===== src/rtl/seq_pkg.sv =====
// seq_pkg: shared defaults, types and helpers for the programmable
// sequence detector family.
package seq_pkg;

  localparam int          DEF_PAT_MAX     = 8;
  localparam logic [31:0] DEF_RST_PATTERN = 32'b0000_0110;
  localparam int          DEF_RST_LEN     = 3;
  localparam int          DEF_CNT_W       = 16;

  // Detection mode: whether bits of a matched window may start the next match.
  typedef enum logic {
    MODE_NONOVERLAP = 1'b0,
    MODE_OVERLAP    = 1'b1
  } overlapMode_e;

  // Width needed to hold a pattern length from 0 up to patMax inclusive.
  function automatic int lenWidth(input int patMax);
    return $clog2(patMax + 1);
  endfunction

endpackage


===== src/rtl/seq_window_cmp.sv =====
// seq_window_cmp: combinational masked compare of the newest len bits of
// {hist, bit} against the low len bits of the programmed pattern.
module seq_window_cmp
  import seq_pkg::*;
#(
  parameter int PAT_MAX = DEF_PAT_MAX,
  parameter int LEN_W   = lenWidth(PAT_MAX)
) (
  input  logic [PAT_MAX-2:0] hist_i,
  input  logic               bit_i,
  input  logic [PAT_MAX-1:0] pattern_i,
  input  logic [LEN_W-1:0]   len_i,
  output logic               eq_o
);

  logic [PAT_MAX-1:0] window;
  logic [PAT_MAX-1:0] mask;

  // Keep only the newest len bits, then require them all to equal the pattern.
  always_comb begin
    window = {hist_i, bit_i};
    mask   = '0;
    for (int i = 0; i < PAT_MAX; i++) begin
      mask[i] = (i < int'(len_i));
    end
    eq_o = (((window ^ pattern_i) & mask) == '0);
  end

endmodule


===== src/rtl/seq_detect_prog.sv =====
// seq_detect_prog: runtime-programmable serial pattern detector with
// Mealy (combinational) and Moore (registered) match outputs.
// Define SEQDET_CNT_EN to add the saturating match_cnt output.
module seq_detect_prog
  import seq_pkg::*;
#(
  parameter int                 PAT_MAX     = DEF_PAT_MAX,
  parameter logic [PAT_MAX-1:0] RST_PATTERN = PAT_MAX'(DEF_RST_PATTERN),
  parameter int                 RST_LEN     = DEF_RST_LEN,
  parameter int                 CNT_W       = DEF_CNT_W
) (
  input  logic                         clk,
  input  logic                         rst_n,
  input  logic                         in_valid,
  input  logic                         in,
  input  logic                         cfg_load,
  input  logic [PAT_MAX-1:0]           cfg_pattern,
  input  logic [lenWidth(PAT_MAX)-1:0] cfg_len,
  input  logic                         cfg_overlap,
  output logic                         y_mealy,
  output logic                         y_moore,
  output logic                         cfg_err
`ifdef SEQDET_CNT_EN
  ,
  output logic [CNT_W-1:0]             match_cnt
`endif
);

  localparam int               LEN_W    = lenWidth(PAT_MAX);
  localparam logic [LEN_W-1:0] FILL_MAX = LEN_W'(PAT_MAX - 1);
  localparam logic [LEN_W-1:0] LEN_MAX  = LEN_W'(PAT_MAX);

  logic [PAT_MAX-2:0] hist_q, hist_d;
  logic [LEN_W-1:0]   fill_q, fill_d;
  logic [PAT_MAX-1:0] pattern_q, pattern_d;
  logic [LEN_W-1:0]   len_q, len_d;
  overlapMode_e       overlap_q, overlap_d;
  logic               y_moore_q;
  logic               cfg_err_q;

  logic               cfgLenOk;
  logic               loadAccept;
  logic               loadReject;
  logic               windowEq;
  logic               windowFilled;
  logic               match;
  logic [PAT_MAX-1:0] window;

  seq_window_cmp #(
    .PAT_MAX (PAT_MAX),
    .LEN_W   (LEN_W)
  ) u_window_cmp (
    .hist_i    (hist_q),
    .bit_i     (in),
    .pattern_i (pattern_q),
    .len_i     (len_q),
    .eq_o      (windowEq)
  );

  // Qualify the raw window compare: enough history, a valid bit, no accepted load, not in reset.
  always_comb begin
    cfgLenOk     = (cfg_len != '0) && (cfg_len <= LEN_MAX);
    loadAccept   = cfg_load & cfgLenOk;
    loadReject   = cfg_load & ~cfgLenOk;
    window       = {hist_q, in};
    windowFilled = (fill_q >= (len_q - LEN_W'(1)));
    match        = rst_n & in_valid & ~loadAccept & windowFilled & windowEq;
  end

  // Next state: an accepted load swaps the configuration and empties the window, otherwise valid bits shift in.
  always_comb begin
    hist_d    = hist_q;
    fill_d    = fill_q;
    pattern_d = pattern_q;
    len_d     = len_q;
    overlap_d = overlap_q;
    if (loadAccept) begin
      pattern_d = cfg_pattern;
      len_d     = cfg_len;
      overlap_d = cfg_overlap ? MODE_OVERLAP : MODE_NONOVERLAP;
      fill_d    = '0;
    end else if (in_valid) begin
      hist_d = window[PAT_MAX-2:0];
      if (match && (overlap_q == MODE_NONOVERLAP)) begin
        fill_d = '0;
      end else if (fill_q != FILL_MAX) begin
        fill_d = fill_q + LEN_W'(1);
      end
    end
  end

  // Register detector state and the one-cycle Moore and error pulses.
  always_ff @(posedge clk or negedge rst_n) begin
    if (!rst_n) begin
      hist_q    <= '0;
      fill_q    <= '0;
      pattern_q <= RST_PATTERN;
      len_q     <= LEN_W'(RST_LEN);
      overlap_q <= MODE_OVERLAP;
      y_moore_q <= 1'b0;
      cfg_err_q <= 1'b0;
    end else begin
      hist_q    <= hist_d;
      fill_q    <= fill_d;
      pattern_q <= pattern_d;
      len_q     <= len_d;
      overlap_q <= overlap_d;
      y_moore_q <= match;
      cfg_err_q <= loadReject;
    end
  end

  assign y_mealy = match;
  assign y_moore = y_moore_q;
  assign cfg_err = cfg_err_q;

`ifdef SEQDET_CNT_EN
  logic [CNT_W-1:0] cnt_q, cnt_d;

  // Count matches, holding at all-ones; configuration loads never touch it.
  always_comb begin
    cnt_d = cnt_q;
    if (match && (cnt_q != '1)) begin
      cnt_d = cnt_q + CNT_W'(1);
    end
  end

  // Match counter register, cleared only by reset.
  always_ff @(posedge clk or negedge rst_n) begin
    if (!rst_n) begin
      cnt_q <= '0;
    end else begin
      cnt_q <= cnt_d;
    end
  end

  assign match_cnt = cnt_q;
`else
  // CNT_W only sizes the optional counter; fold it into a sink so the parameter stays referenced.
  logic unusedCntW;
  assign unusedCntW = ^CNT_W;
`endif

endmodule

===== config.mk =====
export PLATFORM = ihp-sg13g2
export DESIGN_NAME = seq_detect_prog
export DESIGN_NICKNAME = d
export VERILOG_FILES = /design/src/rtl/seq_pkg.sv /design/src/rtl/seq_window_cmp.sv /design/src/rtl/seq_detect_prog.sv
export SDC_FILE = /design/constraint.sdc
export NUM_CORES = 1
export LEC_CHECK = 0
export ABC_AREA = 1
export BUFFER_PORTS_ARGS = -buffer_cell sg13g2_buf_2
export CORE_UTILIZATION = 55
export CTS_CLUSTER_DIAMETER = 30
export DETAILED_ROUTE_END_ITERATION = 8
export GPL_TIMING_DRIVEN = 0
export PLACE_DENSITY_LB_ADDON = 0.08
export SYNTH_ARGS = -nofsm -noshare
export SYNTH_HDL_FRONTEND = slang
export SYNTH_SLANG_ARGS = --single-unit
export TNS_END_PERCENT = 5

===== constraint.sdc =====
create_clock -name clk -period 3 [get_ports clk]
set_input_delay 0.3 -clock clk [delete_from_list [all_inputs] [get_ports clk]]
set_output_delay 0.3 -clock clk [all_outputs]
set_load 0.02 [all_outputs]

# Word-level counts from Yosys, hierarchy flattened
# Index checks and enable logic that the tools add are counted.
# Widths: inputs -> output; s select.
# totals
register_bits	26
input_bits	18
# classes
n_lt_le_gt_ge	10
bitwise	11
add_sub_neg	2
mux	5
reduce_logical	8
n_eq_ne	1
# ops
cell	count
$lt 3x4->1 const A	4
$mux 4	4
$and 8x8->8	1
$logic_not 8->1	1
$lt 1x4->1 const A	2
$lt 2x4->1 const A	2
$xor 8x8->8	1
$and 1x1->1	6
$add 4x1->4 const B	1
$ge 4x4->1	1
$le 4x4->1 const B	1
$ne 4x3->1 const B	1
$reduce_and 2->1	2
$reduce_bool 4->1	1
$sub 4x1->4 const B	1
$not 1->1	3
$reduce_bool 3->1	1
$logic_and 1x1->1	2
$reduce_bool 2->1	1
$mux 1	1

# Logic depth before layout (Yosys ltp)
# logic_depth
depth_word	11
mapped_depth	13

# Cells and area by module
# From an unflattened synthesis, not the netlist that was laid out.
# unflattened
hier_cells	167
hier_area_um2	2563.7
# by_module_without_submodules
mod	cells_per_inst	area_each_um2	instances	seq_area_each_um2
seq_detect_prog	130	2224.5	1	1273.7
seq_window_cmp	37	339.3	1	0.0

# Least setup slack after synthesis
# No wires, ideal clock.
# synth_path
path_type	input to register
startpoint	in cfg_len[2]
endpoint	reg fill_q[0]
slack_ps	1792
stages	11
setup_ps	121
t_arrival_ps	1087
path_cell_list	inv_1 -> nand3_1 -> nand3_1 -> buf_8 -> nand3_1 -> nor2b_2 -> nand3_1 -> nand3_1 -> nand2_2 -> nand2_1 -> nand2_1
# synth_between
elab_chain_len	11
word_cells_on_any_way	15
classes_between	1 x order compare; 3 x mux; 5 x bitwise; 6 x reduce/logical
# synth_rtl
element	line_no	rtl
from (decl)	seq_detect_prog.sv:18	input logic [lenWidth(PAT_MAX)-1:0] cfg_len,
$le 4x4->1 or $reduce_bool 4->1 (tied branches)	seq_detect_prog.sv:62	cfgLenOk = (cfg_len != '0) && (cfg_len <= LEN_MAX);
$logic_and 1x1->1 *	seq_detect_prog.sv:62	
$and 1x1->1 *	seq_detect_prog.sv:63	loadAccept = cfg_load & cfgLenOk;
$not 1->1 (no line)	-	
$and 1x1->1 (3 in series)	seq_detect_prog.sv:67	match = rst_n & in_valid & ~loadAccept & windowFilled & windowEq;
$logic_and 1x1->1	seq_detect_prog.sv:84	if (match && (overlap_q == MODE_NONOVERLAP)) begin
$mux 4	seq_detect_prog.sv:84	
$mux 4	seq_detect_prog.sv:82	end else if (in_valid) begin
$mux 4	seq_detect_prog.sv:77	if (loadAccept) begin
to (signal assigned)	seq_detect_prog.sv:104	fill_q <= fill_d;
to (decl)	seq_detect_prog.sv:34	logic [LEN_W-1:0] fill_q, fill_d;
# Every way passes the cells marked *; elsewhere a longest branch is shown, timed or not. The select of a mux whose other input is x is not followed.
# A chain may end at the register's enable or synchronous reset.

# Worst setup path in the final report
# layout_path
startpoint	in rst_n
endpoint	out y_mealy
# layout_between
elab_chain_len	4
# layout_rtl
element	line_no	rtl
from (decl)	seq_detect_prog.sv:13	input logic rst_n,
$and 1x1->1 (4 in series)	seq_detect_prog.sv:67	
to (decl)	seq_detect_prog.sv:20	output logic y_mealy,
# Every way passes these cells.

==> results by group <==
Synthesis
  • Seq/Total Area, Yosys: between 50% and 60%
  • Mapped Nets: approximately 180
  • Synthesized area per cell: approximately 16 um^2
  • Ranking of synthesized cells by area: dfrbpq_1 51%, nand2_1 14%, mux2_1 6.6%, nand3_1 5.5%, xnor2_1 4.1%
  • Number of distinct library cells after synthesis: 19
  • Synth Cell Area: ~0.0025 mm^2
  • Cells after synthesis: between 150 and 200
  • Yosys warning count: 1
  • Register bit total from synthesis: 26
  • Post-synth top area share: between 50% and 60%
  • Top cell type by total area after synthesis: dfrbpq_1

Layout
  • Area delta synth->final: 11.6%
  • Layout cell share with drive strength beyond 1: about 17%
  • Design area: 0.00278 mm^2
  • ANT cells: 0
  • Layout net count: around 210

CTS
  • TritonCTS Sinks: 26
  • CTS Buf Count: 5
  • Clock slew at reported path FFs: ~0.070 ns
  • # H-tree levels: 2
  • Hold_buf cts: 0
  • CTS Buffer Depth: 2
  • PostCTS Resize Cnt: 0
  • TritonCTS clock tree: built
  • Post-CTS setup repair buffer count: 0
  • Clock latency on the worst-skew pair: 0.20 ns
  • CTS root buf: buf_2

Route
  • Routed Antenna Nets: 0
  • Via count: around 1.1k
  • Vias per cell: 5.52
  • DRT Wirelength: ~4.0 mm
  • TritonRoute pass-1 iters: 4
  • Wirelength per Cell: between 20 and 25 um
  • Initial DRC count: 55
  • Remaining DRCs: 0

STA
  • Worst clock skew: approximately 0.0024 ns
  • Final hold vios: 0
  • Worst Tran Pin Value: roughly 0.23 ns
  • Fmax: between 600 and 700 MHz
  • Sum Neg Setup Slack: 0 ns
  • Pins over their fanout limit: 0
  • Period utilization: 54.6%
  • Final Slew Violations: 0
  • Slew margin rel.: 90.8%
  • Final setup fails: 0
  • Unrepaired setup endpoints after global routing: false
  • Final Critical Period: about 1.6 ns
  • Fin Hold WS: around 0.23 ns

Floorplanning
  • Die W: slightly above 100 um
  • Initial Utilization: 58.0%
  • Ports: 21
  • Die height: 102 um
  • Tap Cells: 0
  • Core outline area: 0.00429 mm^2
  • Area of the die: approximately 0.010 mm^2
  • Site row count: 17

Worst setup path
  • Critical Path AT: between 1 and 1.5 ns
  • Max stage delay on crit path: 0.24 ns
  • Max Fanout on Critical Path: 8
  • CP Launch Type: input pin
  • CP max stage cell: buf_1
  • CP startpoint: rst_n
  • R2R Path Start: len_q[1]$_DFFE_PN1P_
  • Crit path capture type: output port
  • Req. time, crit path: ~2.7 ns
  • Kind of critical path: in2out
  • Cell Chain, Critical Path: buf_2 -> buf_1 -> buf_1 -> nand2_1 -> inv_1 -> nand2_1 -> nor2_1 -> nand3_1 -> nor2b_2 -> and2_1 -> buf_2

Power
  • Leak: 105 nW
  • PD cells: between 300 and 400 mW/mm^2
  • Peak supply drop: roughly 0.0024 V

Global route
  • Antenna violations before repair: 0
  • Vias in the first global route: between 1k and 1.5k
  • First-pass GRT wire length: around 6.6 mm
  • Grt ovf: 0
  • Largest net degree at the start of global routing: 9
  • Tot GR Track Use: ~5.8%

Placement
  • Placer Congestion: 0.486
  • Port Buf Inserts: 20
  • DP HPWL: ~3.2 mm
  • Dpl cell area: about 0.0027 mm^2

Hold path
  • Worst Hold Class: in2reg
  • Worst Hold Launch: cfg_pattern[1]

Status
  • Status: complete, no violations

Flow run
  • Maxcap violations: 0
-- per-stage QoR --
step                utilization, %  setup WS, ns  instances  power (W)
floorplan                        -          1.79        159   0.000722
global placement              62.3          1.45        179   0.000761
detailed placement            63.4          1.30        186   0.000773
CTS                           64.7          1.33        193   0.000876
global route                  64.7          1.20        193   0.000918
finish                        64.7          1.36        193   0.000871
-- path summary, 6_finish.rpt --
check                                      endpoint  slack (ns)  cells after the start
setup / recovery                            y_mealy        1.36                     11
hold / removal             pattern_q[1]$_DFFE_PN1P_        0.23                      2
setup reg to reg              fill_q[2]$_DFFE_PN0P_        1.66                     11
hold reg to reg               overlap_q$_DFFE_PN1P_        0.31                      2
max in group asynchronous     fill_q[0]$_DFFE_PN0P_        2.28                      3
min in group asynchronous     fill_q[2]$_DFFE_PN0P_        0.42                      2
-- logic make-up after synthesis --
kind of cell           Yosys count  synth area share, %
AND/OR/NAND/NOR                 83                 26.7
flip-flops                      26                 51.2
buffers and inverters           17                 4.60
multiplexers                     9                 6.56
XOR/XNOR                        10                 5.84
AO/OA/AOI/OAI                   14                 5.11
-- Yosys cell counts --
cell / instances
nor2_1: 11
a21oi_1: 6
buf_1: 2
and2_1: 1
mux2_1: 9
nor2b_1: 1
nand2b_1: 2
xor2_1: 3
nand2_2: 2
nor2b_2: 1
nand2_1: 47
buf_8: 1
inv_1: 14
nand3_1: 15
xnor2_1: 7
dfrbpq_1: 26
nand2b_2: 1
o21ai_1: 8
nor2_2: 2
-- final cells by class --
| cell class | count | area (um^2) |
|---|---|---|
| Clock inverter | 2 | 10.9 |
| Buffer | 3 | 38.1 |
| Multi-Input combinational cell | 116 | 1100 |
| Fill cell | 237 | 1510 |
| Sequential cell | 26 | 1270 |
| Inverter | 14 | 76.2 |
| Clock buffer | 5 | 45.4 |
| Timing Repair Buffer | 27 | 232 |
-- registers in the layout (all words and copies together), names as in the netlist --
register	flops
y_moore	1
len_q	4
overlap_q	1
cfg_err	1
pattern_q	8
fill_q	4
hist_q	7
-- critical path, delay by kind of cell --
kind                   cells  cell delay [ns]
buffers and inverters      5             0.57
and+or+nand+nor            6             0.46
-- layer usage --
layer | global-route usage [%] | vias up | wire, um
Metal1 | - | 597 | -
Metal4 | 0.328 | 0 | 130
Metal3 | 8.84 | 17 | 1710
Metal5 | 0 | - | 0
Metal2 | 14.9 | 451 | 2140
-- layout by cell type (no fill, tap or decap) --
cell / Yosys / layout
nand2_1: 47 / 47
dfrbpq_1: 26 / 26
buf_2: 0 / 25
inv_1: 14 / 16
nand3_1: 15 / 15
nor2_1: 11 / 11
buf_1: 2 / 9
mux2_1: 9 / 9
o21ai_1: 8 / 8
xnor2_1: 7 / 7
a21oi_1: 6 / 6
xor2_1: 3 / 3
nor2_2: 2 / 2
nand2_2: 2 / 2
nand2b_1: 2 / 2
nand2b_2: 1 / 1
nor2b_1: 1 / 1
buf_8: 1 / 1
nor2b_2: 1 / 1
and2_1: 1 / 1
-- power by group --
group	total [W]	switching, W	internal (W)
combinational	0.000171	0.0000847	0.0000864
sequential	0.000593	0.0000415	0.000552
clock	0.000107	0.0000710	0.0000356
total	0.000871	0.000197	0.000674
Power figures use the tool's default switching activity.
